File: config.mk
export PLATFORM = ihp-sg13g2
export DESIGN_NAME = dc_motor_pwm_gen
export DESIGN_NICKNAME = d
export VERILOG_FILES = /design/src/rtl/dc_motor_pwm_gen.sv
export SDC_FILE = /design/constraint.sdc
export NUM_CORES = 1
export LEC_CHECK = 0
export BUFFER_PORTS_ARGS = -buffer_cell sg13g2_buf_2
export CORE_UTILIZATION = 62
export DETAILED_ROUTE_END_ITERATION = 16
export PLACE_DENSITY = 0.94
export SYNTH_ARGS = -nofsm -noshare
export SYNTH_HDL_FRONTEND = slang
export SYNTH_SLANG_ARGS = --single-unit
File: constraint.sdc
create_clock -name clock -period 3 [get_ports clock]
set_input_delay 0.75 -clock clock [delete_from_list [all_inputs] [get_ports clock]]
set_output_delay 0.75 -clock clock [all_outputs]
set_load 0.01 [all_outputs]
File: src/rtl/dc_motor_pwm_gen.sv
// PWM source for the DC motor H-bridge driver: prescaled timebase, period-aligned
// duty updates and a soft-start / soft-stop ramp controller.
module dc_motor_pwm_gen #(
    parameter int PRESCALE     = 50,
    parameter int RAMP_STEP    = 1,
    parameter int RAMP_PERIODS = 4
) (
    input  logic       clock,
    input  logic       reset,
    input  logic       start,
    input  logic       stop,
    input  logic [7:0] duty_cmd,
    output logic       pulse,
    output logic       motor_off,
    output logic [7:0] duty_cur,
    output logic       period_end,
    output logic [1:0] state
);

    typedef enum logic [1:0] {
        IDLE     = 2'd0,
        RAMP     = 2'd1,
        RUN      = 2'd2,
        STOPPING = 2'd3
    } state_t;

    localparam int PW = (PRESCALE > 1) ? $clog2(PRESCALE) : 1;
    localparam int RW = (RAMP_PERIODS > 1) ? $clog2(RAMP_PERIODS) : 1;
    localparam logic [PW-1:0] PRE_LAST = PW'(PRESCALE - 1);
    localparam logic [RW-1:0] RCNT_LAST = RW'(RAMP_PERIODS - 1);
    localparam logic signed [8:0] STEP = 9'(RAMP_STEP);

    state_t st, st_next;

    logic [PW-1:0]      pre;
    logic [7:0]         cnt, cnt_next;
    logic [7:0]         target, target_next;
    logic [7:0]         duty_act, duty_act_next;
    logic [7:0]         duty_cur_next;
    logic [RW-1:0]      rcnt, rcnt_next;
    logic               tick;
    logic               step_en;
    logic               motor_off_next;
    logic signed [8:0]  diff;

    assign state = st;

    assign tick       = (pre == PRE_LAST);
    assign period_end = tick && (cnt == 8'hFF);
    assign cnt_next   = tick ? cnt + 8'd1 : cnt;
    assign step_en    = period_end && (rcnt == RCNT_LAST);

    // Both operands are zero-extended so the distance is exact in 9-bit signed.
    assign diff = $signed({1'b0, target}) - $signed({1'b0, duty_cur});

    always_comb begin
        duty_cur_next = duty_cur;
        if (step_en) begin
            if (diff > STEP)
                duty_cur_next = duty_cur + STEP[7:0];
            else if (diff < -STEP)
                duty_cur_next = duty_cur - STEP[7:0];
            else
                duty_cur_next = target;
        end
    end

    always_comb begin
        st_next        = st;
        motor_off_next = motor_off;
        rcnt_next      = rcnt;
        if (period_end)
            rcnt_next = (rcnt == RCNT_LAST) ? '0 : rcnt + RW'(1);
        case (st)
            IDLE: begin
                if (!stop && start && (duty_cmd != 8'd0)) begin
                    st_next        = RAMP;
                    rcnt_next      = '0;
                    motor_off_next = 1'b0;
                end
            end
            RAMP: begin
                if (stop)
                    st_next = STOPPING;
                else if (duty_cur == target)
                    st_next = RUN;
            end
            RUN: begin
                if (stop)
                    st_next = STOPPING;
                else if (duty_cmd != duty_cur)
                    st_next = RAMP;
            end
            STOPPING: begin
                // Leave on the very edge the ramp lands on zero.
                if (period_end && (duty_cur_next == 8'd0)) begin
                    st_next        = IDLE;
                    motor_off_next = 1'b1;
                end
            end
            default: st_next = IDLE;
        endcase
    end

    assign target_next   = ((st_next == RAMP) || (st_next == RUN)) ? duty_cmd : 8'd0;
    assign duty_act_next = period_end ? duty_cur_next : duty_act;

    always_ff @(posedge clock or negedge reset) begin
        if (!reset) begin
            pre       <= '0;
            cnt       <= 8'd0;
            rcnt      <= '0;
            st        <= IDLE;
            motor_off <= 1'b1;
            target    <= 8'd0;
            duty_cur  <= 8'd0;
            duty_act  <= 8'd0;
            pulse     <= 1'b0;
        end else begin
            pre       <= tick ? '0 : pre + PW'(1);
            cnt       <= cnt_next;
            rcnt      <= rcnt_next;
            st        <= st_next;
            motor_off <= motor_off_next;
            target    <= target_next;
            duty_cur  <= duty_cur_next;
            duty_act  <= duty_act_next;
            pulse     <= (cnt_next < duty_act_next) && !motor_off_next;
        end
    end

endmodule

# Word level (Yosys, flattened, before mapping)
# Cells that the tools add are included.
dict set report word_totals {
  elab_cells 61
  inputBits 12
  reg_bits 44
}
dict set report classes {
  order_cmp 3
  reduce_logical 12
  n_eq_ne 10
  n_mux 21
  addsub 6
}
# operator n
set ops {}
lappend ops {{$mux W8} 6}
lappend ops {{$mux W2} 10}
lappend ops {{$add A8 B1 Y8 const B} 2}
lappend ops {{$gt A9 B2 Y1 const B} 1}
lappend ops {{$lt A9 B1 Y1 const B} 1}
lappend ops {{$sub A8 B8 Y9} 1}
lappend ops {{$eq A2 B2 Y1 const B} 4}
lappend ops {{$eq A8 B8 Y1} 1}
lappend ops {{$eq A8 B8 Y1 const B} 1}
lappend ops {{$logic_not A8 Y1} 1}
lappend ops {{$lt A8 B8 Y1} 1}
lappend ops {{$ne A8 B8 Y1} 1}
lappend ops {{$pmux W2 S4} 1}
lappend ops {{$reduce_bool A8 Y1} 1}
lappend ops {{$sub A8 B1 Y8 const B} 1}
lappend ops {{$add A6 B1 Y6 const B} 1}
lappend ops {{$eq A6 B6 Y1 const B} 1}
lappend ops {{$logic_and A1 B1 Y1} 6}
lappend ops {{$mux W6} 1}
lappend ops {{$eq A2 B1 Y1 const B} 2}
lappend ops {{$add A2 B1 Y2 const B} 1}
lappend ops {{$logic_not A1 Y1} 2}
lappend ops {{$logic_not A2 Y1} 1}
lappend ops {{$mux W1} 2}
lappend ops {{other kinds (2)} 2}

# Depth between registers and ports, before layout
# Gate-level depths: netlist of run 1.
dict set report depth {
  depth_word 12
  ltp_mapped 19
  mapped_depth_nobuf 14
}

# Worst setup path before layout of run 1
# No wires, ideal clock.
dict set report synth_timing {
  kind {reg2reg}
  startpoint {register target[0]}
  endpoint {register target[0]}
  path_stages_with_launch 20
  path_buffers 5
  setup_time_ns 0.116
  t_arrival_ns 2.424
  slack_ns 0.460
  path_cell_list {dfrbpq_1 > buf_16 > nand2b_2 > a221oi_1 > or3_2 > a21oi_2 > a221oi_1 > buf_4 > and3_1 > buf_4 > o21ai_1 > and3_1 > buf_2 > nor3_1 > nand4_1 > nor4_2 > mux2_1 > mux2_2 > buf_8 > and2_1}
}
dict set report synth_via {
  elab_chain_len 12
  elab_cells_between_ends 17
  classes_between {add/sub: 1; order compare: 2; eq/ne: 3; mux: 8; reduce/logical: 3}
}
# item line_no
set synth_rtl {}
lappend synth_rtl {{from (decl)} 37} ;# logic [7:0] target, target_next;
lappend synth_rtl {{from (signal assigned)} 125} ;# target <= target_next;
lappend synth_rtl {{$sub A8 B8 Y9} 54} ;# assign diff = $signed({1'b0, target}) - $signed({1'b0, duty_cur});
lappend synth_rtl {{$lt A9 B1 Y1} 61} ;# else if (diff < -STEP)
lappend synth_rtl {{$mux W8} 61}
lappend synth_rtl {{$mux W8} 59} ;# if (diff > STEP)
lappend synth_rtl {{$mux W8} 58} ;# if (step_en) begin
lappend synth_rtl {{$logic_not A8 Y1} 96} ;# if (period_end && (duty_cur_next == 8'd0)) begin
lappend synth_rtl {{$logic_and A1 B1 Y1} 96}
lappend synth_rtl {{$mux W2} 96}
lappend synth_rtl {{$pmux W2 S4 (*)} 74} ;# case (st)
lappend synth_rtl {{$eq A2 B1 Y1 or $eq A2 B2 Y1 (tied branches)} 105} ;# assign target_next = ((st_next == RAMP) || (st_next == RUN)) ? duty_cmd : 8'd0;
lappend synth_rtl {{$logic_or A1 B1 Y1 (*)} 105}
lappend synth_rtl {{$mux W8 (*)} 105}
lappend synth_rtl {{via target_next[0]} 37}
# Mark *: on every way through the listed nets, which the timed path passes. The rest lies on a longest branch.

# Worst setup path after layout of run 1
dict set report layout_timing {
  startpoint {register target[0]}
  endpoint {register target[6]}
}
dict set report layout_via {
  elab_chain_len 12
  elab_cells_between_ends 17
  classes_between {add/sub: 1; order compare: 2; eq/ne: 3; mux: 8; reduce/logical: 3}
}
# item line_no
set layout_rtl {}
lappend layout_rtl {{$sub A8 B8 Y9 (*)} 54}
lappend layout_rtl {{$lt A9 B1 Y1} 61}
lappend layout_rtl {{$mux W8} 61}
lappend layout_rtl {{$mux W8 (*)} 59}
lappend layout_rtl {{$mux W8 (*)} 58}
lappend layout_rtl {{via duty_cur_next[2]} 39} ;# logic [7:0] duty_cur_next;
lappend layout_rtl {{$logic_not A8 Y1 (*)} 96}
lappend layout_rtl {{$logic_and A1 B1 Y1 (*)} 96}
lappend layout_rtl {{$mux W2 (*)} 96}
lappend layout_rtl {{$pmux W2 S4 (*)} 74}
lappend layout_rtl {{$eq A2 B1 Y1 or $eq A2 B2 Y1 (tied branches)} 105}
lappend layout_rtl {{$logic_or A1 B1 Y1 (*)} 105}
lappend layout_rtl {{$mux W8 (*)} 105}
lappend layout_rtl {{via target_next[6]} 37}
# Marks and branches as above.

==> summary.md, run 1 <==
| Metric | Value |
|---|---|
| Status | completed |
| Setup TNS Final | 0 ns |
| Initial antenna violation count | 0 |
| Sequential fraction of the synthesis area | about a third |
| Comb power frac | 34.7% |
| Metal3 routed WL | between 4000 and 5000 um |
| Gpl congestion | 0.521 |
| Row count | 26 |
| Reg power frac | 52.0% |
| Root Driver | buf_4 |
| Max-fanout violation count | 0 |
| Synth Warn # | 1 |
| IO Port Bufs | 24 |
| Max frequency | 353 MHz |
| GRT Max-Usage Layer | Metal2 |
| Vias in the first global route | 3231 |
| Required time of the critical path | 3.12 ns |
| CTS tree | built |
| Sw frac | 30.5% |
| Worst Hold Slack | approximately 0.30 ns |
| Design Area, Final | 6480 um^2 |
| Worst-path clk slew | about 0.050 ns |
| Die width | 136 um |
| Vias/cell | 7.07 |
| Metal3 Use GR | between 10% and 20% |
| Clk pwr share | 13.2% |
| Synthesized flop and latch total | 44 |
| I/O pins | 25 |
| P&R area growth vs syn | 2.76% |
| Die area | 18500 um^2 |
| Htree depth | 3 |
| Critical path class | reg -> reg |
| RSZ-0062 raised after global routing | no |
| Slew @ Worst Pin | 0.363 ns |
| Hold_buf cts | 0 |
| Slowest-stage cell, CP | a221oi_1 |
| DP HPWL | 9620 um |
| Largest buffer count on any clock path | 2 |
| Netlist cell types | 40 |
| Peak supply drop | 2.59 mV |
| Metal4 wire length | 1050 um |
| Nets | 486 |
| Leakage Power | 248 nW |
| Critical Path Max Stage Delay | 0.32 ns |
| DP Cell Count | 460 |
| Crit path DAT | between 2 and 3 ns |
| GR Util Metal2 | between 20% and 30% |
| Tcrit/Tclk final | 94.4% |
| DRT Pass-1 Iters | 5 |
| CTS Buf Count | 9 |
| Power per cell area | approximately 290 nW/um^2 |
| DRC violations left | 0 |
| Cell internal pwr | 1.30 mW |
| Post-Synthesis Cell Area | 6310 um^2 |
| Most frequent cells in the layout | 44 x dfrbpq_1, 33 x inv_1, 29 x nor2_1, 29 x o21ai_1, 27 x nand2_1 |
| CORE AREA | between 9000 and 10000 um^2 |
| First-pass GRT wire length | 19600 um |
| Most common cell after layout, fill and taps aside | dfrbpq_1 |
| Fin. max-slew vios | 0 |
| Final setup fails | 0 |
| Largest net degree at the start of global routing | 9 |
| DP Area | around 6300 um^2 |
| Headroom to the max-slew limit | 85.5% |
| Final Skew | 0.0132 ns |
| Share of cells above drive strength 1 | roughly an eighth |
| Cells after Synth | 444 |
| Metal4 Track Usage GR | 0.537% |
| Cell breakdown of the critical path | buf_1 -> nor2b_1 -> a21oi_1 -> a21oi_1 -> a22oi_1 -> a221oi_1 -> a21oi_2 -> and4_1 -> or4_1 -> nor2_2 -> nand4_1 -> buf_2 -> nor4_2 -> mux2_1 -> mux2_2 -> and2_1 |
| Syn_area_per_cell | 14.2 um^2 |
| Synthesized Nets | approximately 460 |
| Routed vias | around 3400 |
| Setup crit start kind | flop |
| Max_cap viols | 0 |
| Die height | 136 um |
| Final Power | 1.88 mW |
| Fin crit period | 2.83 ns |
| Worst-Skew Late Latency | 0.23 ns |
| # clock sinks | 44 |
| Cell Count, Final, Fillers Out | 476 |
| Switch Pwr | 0.572 mW |
| Final ANT Viol Nets | 0 |
| Most frequent CP cell | a21oi_1 |
| Tap Cells | 0 |
| Grt ovf | 0 |
| Worst hold path class | reg -> reg |
| N_diodes | 0 |
| DRT Metal2 WL | around 6000 um |
| Nature of the critical path endpoint | flop |
| Final hold violations | 0 |
| Critical path peak fanout | 8 |
| Gr usage total | 9.37% |
| Initial Util | 63.9% |
| Wirelength per Cell | 25.3 um |
| Drt total wl | approximately 12000 um |
| Starting DRT DRC Count | 402 |
==> power by group through the flow <==
stage / combinational [mW] / sequential (mW) / clock (mW)
6_report: 0.652 / 0.976 / 0.248
5_1_grt: 0.717 / 0.984 / 0.277
4_1_cts: 0.641 / 0.975 / 0.251
3_5_place_dp: 0.638 / 0.985 / 0
2_1_floorplan: 0.583 / 0.950 / 0
3_3_place_gp: 0.615 / 0.982 / 0
==> flip-flops by register name, indices dropped and copies added, names as in the netlist <==
signal	cells
motor_off	1
rcnt	2
duty_act	8
cnt	8
duty_cur	8
pulse	1
target	8
pre	6
state	2
==> final cells by class <==
cell class / instances / area, um^2
Multi-Input combinational cell: 339 / 3600
Timing Repair Buffer: 50 / 408
Clock buffer: 9 / 131
Inverter: 30 / 165
Clock inverter: 4 / 21.8
Sequential cell: 44 / 2160
Fill cell: 477 / 3380
==> per-stage QoR <==
| stage | worst slack (ns) | util [%] |
|---|---|---|
| 3_5_place_dp | 0.0862 | 63.9 |
| 6_report | 0.167 | 65.7 |
| 5_1_grt | 0.0129 | 65.7 |
| 2_1_floorplan | 0.460 | - |
| 3_3_place_gp | 0.200 | 63.9 |
| 4_1_cts | 0.0651 | 65.5 |
==> what timing repair did <==
action	4_1_cts	5_1_grt
setup endpoints to repair	0	10
resized for setup	0	1
setup buffers	0	3
==> worst paths after layout <==
check                                      start                    end  slack [ns]  depth (start not counted)
min                        duty_act[2]$_DFF_PN0_  duty_act[2]$_DFF_PN0_        0.30                          2
max reg2reg                  target[0]$_DFF_PN0_    target[6]$_DFF_PN0_        0.17                         16
max in group asynchronous                  reset  duty_cur[3]$_DFF_PN0_        1.51                          4
min reg2reg                duty_act[2]$_DFF_PN0_  duty_act[2]$_DFF_PN0_        0.30                          2
min in group asynchronous                  reset       cnt[4]$_DFF_PN0_        0.76                          1
max                          target[0]$_DFF_PN0_    target[6]$_DFF_PN0_        0.17                         16
==> critical path, delay by kind of cell (launching register included) <==
kind / cells / cell delay (ns)
AOI/OAI and AO/OA: 5 / 0.99
buffers and inverters: 2 / 0.25
DFF: 1 / 0.23
muxes: 2 / 0.27
and+or+nand+nor: 7 / 0.98
==> cells in the mapped netlist <==
master / number / area share (%)
nor2b_1: 12 / 1.7
and2_1: 24 / 3.5
a21o_1: 7 / 1.4
or3_1: 3 / 0.60
xnor2_1: 25 / 5.8
and4_2: 2 / 0.52
o21ai_1: 29 / 4.2
inv_2: 1 / 0.12
nand4_1: 18 / 3.1
and3_1: 6 / 1.2
or4_1: 2 / 0.46
buf_1: 8 / 0.92
or2_1: 8 / 1.2
mux2_1: 8 / 2.3
buf_8: 2 / 0.75
a21oi_2: 4 / 0.92
buf_2: 10 / 1.4
or3_2: 2 / 0.46
inv_1: 29 / 2.5
a22oi_1: 8 / 1.4
nand2_2: 1 / 0.17
nor3_1: 14 / 2.0
dfrbpq_1: 44 / 34
a21oi_1: 24 / 3.5
and4_1: 4 / 0.92
nor4_1: 11 / 1.9
nand2b_2: 1 / 0.23
nand3b_1: 4 / 0.81
nor3_2: 5 / 1.3
a221oi_1: 11 / 2.5
nand3_1: 21 / 3.0
mux2_2: 2 / 0.63
nor4_2: 2 / 0.69
nand2b_1: 16 / 2.3
buf_16: 1 / 0.72
buf_4: 10 / 2.3
xor2_1: 8 / 1.8
nor2_2: 1 / 0.17
nor2_1: 29 / 3.3
nand2_1: 27 / 3.1
==> logic make-up after synthesis <==
group | Yosys count | synth area share (%)
AOI/OAI and AO/OA | 83 | 13.9
xor gates and xnor gates | 33 | 7.60
buffers and inverters | 61 | 8.75
DFF | 44 | 34.2
muxes | 10 | 2.94
and+or+nand+nor | 213 | 32.7
==> layer usage <==
metal,vias up,share of wire (%)
Metal1,1643,-
Metal2,1502,49
Metal3,215,41
Metal4,6,8.7
Metal5,-,0.39
(Power assumes the default switching activity.)
==> inputs of run 2 (changes only) <==
--- a/config.mk
+++ b/config.mk
@@ -6,6 +6,7 @@
 export NUM_CORES = 1
 export LEC_CHECK = 0
 export BUFFER_PORTS_ARGS = -buffer_cell sg13g2_buf_2
+export CORE_MARGIN = 20
 export CORE_UTILIZATION = 62
 export DETAILED_ROUTE_END_ITERATION = 16
 export PLACE_DENSITY = 0.94
==> run 2 against run 1 <==
Net effect: critical path depth unchanged; fmax is 2.0% higher; global-route usage fell by 0.68 points; core utilization is 2.6 points higher; die area is 7.5% higher; critical path type unchanged; largest power group unchanged.
==> summary.md, run 2 (same netlist as run 1, synthesis figures left out) <==
| Metric | Value |
|---|---|
| Status | completed |
| DRC violations left | 0 (unchanged) |
| Initial Util | 66.5% (+2.6 points) |
| Vias in the first global route | 3174 (-1.8%) |
| Drt total wl | 12600 um (+4.3%) |
| # clock sinks | 44 (unchanged) |
| Worst-path clk slew | 0.05 ns (about the same) |
| Fin. max-slew vios | 0 (unchanged) |
| CTS tree | built |
| Nature of the critical path endpoint | flop |
| Worst-Skew Late Latency | 0.23 ns (about the same) |
| Leakage Power | 222 nW (-10%) |
| Post-route setup slack | 0.221 ns (+0.0545 ns) |
| Register area | 2160 um^2 (unchanged) |
| Power per cell area | 292 nW/um^2 (+1.0%) |
| Required time of the critical path | 3.11 ns (about the same) |
| Root Driver | buf_4 |
| Critical path peak fanout | 8 (unchanged) |
| Critical path class | reg -> reg |
| Placement Setup Slack | 0.0160 ns (-0.0703 ns) |
| Die width | 141 um (+3.7%) |
| RSZ-0062 raised after global routing | no |
| Starting DRT DRC Count | 352 (-12%) |
| Headroom to the max-slew limit | 83.7% (-1.8 points) |
| Gr usage total | 8.69% (-0.68 points) |
| Fillcell total | 459 (-3.8%) |
| Max-fanout violation count | 0 (unchanged) |
| First-pass GRT wire length | 19600 um (unchanged) |
| Largest buffer count on any clock path | 2 (unchanged) |
| Htree depth | 3 (unchanged) |
| Row count | 25 (-3.8%) |
| Vias/cell | 7.14 (+0.90%) |
| Tcrit/Tclk final | 92.6% (-1.8 points) |
| CTS Buf Count | 9 (unchanged) |
| Max frequency | 360 MHz (+2.0%) |
| Initial antenna violation count | 0 (unchanged) |
| Crit path DAT | 2.89 ns (-0.06 ns) |
| Most common cell after layout, fill and taps aside | dfrbpq_1 |
| N_diodes | 0 (unchanged) |
| Wirelength per Cell | 26.5 um (+4.7%) |
| Final hold violations | 0 (unchanged) |
| Final setup fails | 0 (unchanged) |
| Nets | 484 (-0.41%) |
| P&R area growth vs syn | 2.68% (about the same) |
| I/O pins | 25 (unchanged) |
| Grt ovf | 0 (unchanged) |
| Hold_buf cts | 0 (unchanged) |
| Die area | 19800 um^2 (+7.5%) |
| Largest net degree at the start of global routing | 9 (unchanged) |
| DRT Pass-1 Iters | 5 (unchanged) |
| Final ANT Viol Nets | 0 (unchanged) |
| Post-CTS resize count | 0 (unchanged) |
| Routed vias | 3382 (+0.48%) |
| Max_cap viols | 0 (unchanged) |
| Gpl congestion | 0.500 (-4.0%) |
| Setup TNS Final | 0 ns (unchanged) |
| IO Port Bufs | 24 (unchanged) |
| Setup crit start kind | flop |
| CORE AREA | 9480 um^2 (-3.8%) |
| Multi-input logic area | 3600 um^2 (unchanged) |
| Tap Cells | 0 (unchanged) |
| Peak supply drop | 6.08 mV (+130%) |
| Die height | 141 um (+3.7%) |
| Share of cells above drive strength 1 | 12.0% (+0.26 points) |
| Most frequent cells in the layout | 44 x dfrbpq_1, 33 x inv_1, 29 x nor2_1, 29 x o21ai_1, 27 x nand2_1 |
| Fin crit period | 2.78 ns (-0.0545 ns) |
| Slew @ Worst Pin | 0.409 ns (+0.0460 ns) |
| Final Skew | 0.00721 ns (-0.00603 ns) |
| Worst hold path class | reg -> reg |
| DP HPWL | 9670 um (+0.44%) |
[run 2: critical path, stage by stage, from the launching register on]
cell	delay, ns
dfrbpq_1	0.30
inv_1	0.14
o21ai_1	0.22
a21oi_1	0.18
a22oi_1	0.17
a221oi_1	0.11
buf_2	0.14
and3_1	0.16
o21ai_1	0.12
nand4_1	0.23
nand2b_1	0.14
nand4_1	0.14
buf_4	0.12
nor4_2	0.13
mux2_1	0.12
mux2_2	0.14
and2_1	0.11
[run 2: metal layers]
layer	GRT usage, %	vias to the layer above	wire, um
Metal3	12.8	185	5170
Metal2	22.6	1543	6210
Metal4	0.760	13	1090
Metal1	-	1641	-
Metal5	0	-	93
[run 2: worst paths after layout]
kind / endpoint / slack, ns / cells after the start / from
setup / recovery: target[4]$_DFF_PN0_ / 0.22 / 16 / target[1]$_DFF_PN0_
hold / removal: duty_act[2]$_DFF_PN0_ / 0.31 / 2 / duty_act[2]$_DFF_PN0_
setup reg to reg: target[4]$_DFF_PN0_ / 0.22 / 16 / target[1]$_DFF_PN0_
hold reg to reg: duty_act[2]$_DFF_PN0_ / 0.31 / 2 / duty_act[2]$_DFF_PN0_
max in group asynchronous: target[3]$_DFF_PN0_ / 1.73 / 3 / reset
min in group asynchronous: cnt[1]$_DFF_PN0_ / 0.75 / 1 / reset
[run 2: what timing repair did]
action                                 in CTS  in global routing
setup endpoints to repair                   2                 12
endpoints found under the hold margin       0                  0
setup buffers                               0                  2
pin swaps                                   1                  2
cloned                                      0                  0
[run 2: area by class of cell]
type | count | area share [%]
Clock buffer | 9 | 2.02
Timing Repair Buffer | 48 | 6.22
Inverter | 30 | 2.55
Sequential cell | 44 | 33.3
Clock inverter | 4 | 0.336
Multi-Input combinational cell | 339 | 55.6
[run 2: through the flow]
step | instances | power, mW | hold WS (ns) | utilization [%] | cell area, um^2
6_report | 474 | 1.89 | 0.309 | 68.3 | 6470
5_1_grt | 474 | 1.98 | 0.319 | 68.3 | 6470
4_1_cts | 472 | 1.88 | 0.302 | 68.0 | 6450
3_5_place_dp | 459 | 1.63 | 0.290 | 66.4 | 6300
3_3_place_gp | 459 | 1.60 | 0.283 | 66.4 | 6300
2_1_floorplan | 444 | 1.53 | 0.269 | - | 6310
[run 2: report_power, final]
group	switching, mW	internal [mW]
logic	0.379	0.285
clock network	0.138	0.114
registers	0.0702	0.905
==> inputs of run 3 (changes only) <==
--- a/config.mk
+++ b/config.mk
@@ -6,10 +6,9 @@
 export NUM_CORES = 1
 export LEC_CHECK = 0
 export BUFFER_PORTS_ARGS = -buffer_cell sg13g2_buf_2
-export CORE_MARGIN = 20
-export CORE_UTILIZATION = 62
+export CORE_UTILIZATION = 40
 export DETAILED_ROUTE_END_ITERATION = 16
-export PLACE_DENSITY = 0.94
+export PLACE_DENSITY = 0.68
 export SYNTH_ARGS = -nofsm -noshare
 export SYNTH_HDL_FRONTEND = slang
 export SYNTH_SLANG_ARGS = --single-unit
==> run 3 against run 2 <==
Net effect: total power fell by 0.33%; sequential share of layout area shrank 0.30 points; wire length decreased by 2.2%; flip-flop and latch count did not move; core utilization decreased by 25 points; via count down 5.4%; critical path depth decreased by 1; critical path type unchanged.
==> summary.md, run 3 (same netlist as run 1, synthesis figures left out) <==
| Metric | Value |
|---|---|
| Metal4 Track Usage GR | 0.456% (-0.30 points) |
| Worst-path clk slew | 0.06 ns (about the same) |
| Hold_buf cts | 0 (unchanged) |
| Peak supply drop | 3.70 mV (-39%) |
| Worst-Skew Late Latency | 0.24 ns (about the same) |
| Max-fanout violation count | 0 (unchanged) |
| Max_cap viols | 0 (unchanged) |
| Final design utilization | 43.2% (-25 points) |
| Critical path peak fanout | 8 (unchanged) |
| Vias in the first global route | 3298 (+3.9%) |
| Die area | 25800 um^2 (+30%) |
| Crit path DAT | 2.90 ns (about the same) |
| DP Cell Count | 463 (+0.87%) |
| Root Driver | buf_4 |
| First-pass GRT wire length | 20100 um (+2.5%) |
| Htree depth | 3 (unchanged) |
| Crit path depth | 15 (-1) |
| Final Power | 1.89 mW (-0.33%) |
| Critical path class | reg -> reg |
| Required time of the critical path | 3.12 ns (about the same) |
| CORE AREA | 15200 um^2 (+60%) |
| Row count | 32 (+28%) |
| GR Util Metal2 | 16.5% (-6.1 points) |
| Initial Util | 41.6% (-25 points) |
| Tap Cells | 0 (unchanged) |
| Fillcell total | 966 (+110%) |
| # clock sinks | 44 (unchanged) |
| Final setup fails | 0 (unchanged) |
| Most frequent cells in the layout | 43 x dfrbpq_1, 33 x inv_1, 31 x buf_1 |
| Nature of the critical path endpoint | flop |
| I/O pins | 25 (unchanged) |
| Final hold violations | 0 (unchanged) |
| Worst reg2reg path depth | 15 (-1) |
| Max frequency | 359 MHz (-0.28%) |
| Register area | 2160 um^2 (about the same) |
| Wirelength per Cell | 25.4 um (-4.0%) |
| GRT Max-Usage Layer | Metal2 |
| Grt ovf | 0 (unchanged) |
| IO Port Bufs | 24 (unchanged) |
| Die width | 161 um (+14%) |
| Most frequent CP cell | a221oi_1 |
| N_diodes | 0 (unchanged) |
| Routed vias | 3201 (-5.4%) |
| Die height | 161 um (+14%) |
| Critical Path Max Stage Delay | 0.35 ns (+0.05 ns) |
| Final Skew | 0.0133 ns (+0.00612 ns) |
| DP HPWL | 9770 um (+1.1%) |
| Fin crit period | 2.79 ns (+0.00785 ns) |
| Final ANT Viol Nets | 0 (unchanged) |
| Cells on Worst Hold Path | 2 (unchanged) |
| Power per cell area | 288 nW/um^2 (-1.3%) |
| Worst hold path class | reg -> reg |
| DRC violations left | 0 (unchanged) |
| Worst path bufs/invs | 1 (-2) |
| Vias/cell | 6.63 (-7.1%) |
| Gpl congestion | 0.485 (-3.1%) |
| Fin. max-slew vios | 0 (unchanged) |
| Metal3 Use GR | 10.4% (-2.3 points) |
| Status | completed |
| Top delay family on crit path | simple AND/OR/NAND/NOR gates |
| CTS tree | built |
| Headroom to the max-slew limit | 85.1% (+1.4 points) |
| Setup TNS Final | 0 ns (unchanged) |
| Largest buffer count on any clock path | 2 (unchanged) |
| Share of cells above drive strength 1 | 12.0% (-0.017 points) |
| Most common cell after layout, fill and taps aside | dfrbpq_1 |
| Slew @ Worst Pin | 0.374 ns (-0.0356 ns) |
| Cell Count, Final, Fillers Out | 483 (+1.9%) |
| Multi-input logic area | 3600 um^2 (unchanged) |
| Setup crit start kind | flop |
| CTS Buf Count | 9 (unchanged) |
| Starting DRT DRC Count | 176 (-50%) |
| Cell breakdown of the critical path | nand2b_2 -> a221oi_1 -> or4_1 -> a22oi_1 -> a221oi_1 -> a21o_1 -> a221oi_1 -> or4_1 -> nor2_2 -> nand4_1 -> buf_4 -> nor4_2 -> mux2_1 -> mux2_2 -> and2_1 |
| Largest net degree at the start of global routing | 9 (unchanged) |
| Slowest-stage cell, CP | a221oi_1 |
| Initial antenna violation count | 0 (unchanged) |
| Drt total wl | 12300 um (-2.2%) |
| Tcrit/Tclk final | 92.9% (+0.26 points) |
| DRT Pass-1 Iters | 4 (-1) |
| Gr usage total | 6.66% (-2.0 points) |
| Leakage Power | 558 nW (+150%) |
| P&R area growth vs syn | 3.71% |
| Nets | 493 (+1.9%) |
==> run 3: changes by cell type in the layout (fill, tap and decap cells not counted), sizes merged <==
| cell | previous run | this run |
|---|---|---|
| buf | 57 | 66 |
==> run 3: worst paths after layout <==
path,start,to,slack [ns]
worst max-delay path,target[0]$_DFF_PN0_,target[4]$_DFF_PN0_,0.21
worst min-delay path,pre[4]$_DFF_PN0_,pre[4]$_DFF_PN0_,0.31
worst max register to register,target[0]$_DFF_PN0_,target[4]$_DFF_PN0_,0.21
worst min register to register,pre[4]$_DFF_PN0_,pre[4]$_DFF_PN0_,0.31
max in group asynchronous,reset,cnt[1]$_DFF_PN0_,1.74
min in group asynchronous,reset,pulse$_DFF_PN0_,0.72
==> run 3: stage by stage <==
step	worst slack, ns	hold WS [ns]	cell area [um^2]
after detailed placement	0.0910	0.295	6330
final	0.213	0.306	6540
after floorplan	0.460	0.269	6310
after global routing	-0.00687	0.330	6540
after CTS	0.0432	0.308	6480
after global placement	0.135	0.284	6330
==> run 3: repair_timing <==
item / 4_1_cts / 5_1_grt
resized for setup: 0 / 2
setup buffers: 0 / 7
setup endpoints to repair: 0 / 10
==> run 3: area by class of cell <==
cell class	instances	area share [%]
repair buffers	57	7.13
inverters	30	2.52
clock buffers	9	2.00
multi-input cells	339	55.0
flip-flops and latches	44	33.0
clock inverters	4	0.333
==> run 3: routing by layer <==
metal | up-vias | wire [um]
Metal3 | 85 | 5470
Metal1 | 1659 | -
Metal4 | 0 | 626
Metal5 | - | 0
Metal2 | 1457 | 6190
==> run 3: worst register-to-register path, delay by kind of cell, from the launching register on <==
kind / cells / stage delay, ns
simple gates: 7 / 1.08
compound gates: 5 / 0.96
mux: 2 / 0.27
flops: 1 / 0.23
buf+inv: 1 / 0.11
==> run 3: power by group <==
group	total [mW]	switching [mW]	internal (mW)
clock network	0.252	0.137	0.114
registers	0.980	0.0749	0.905
logic	0.654	0.363	0.291
total	1.89	0.576	1.31
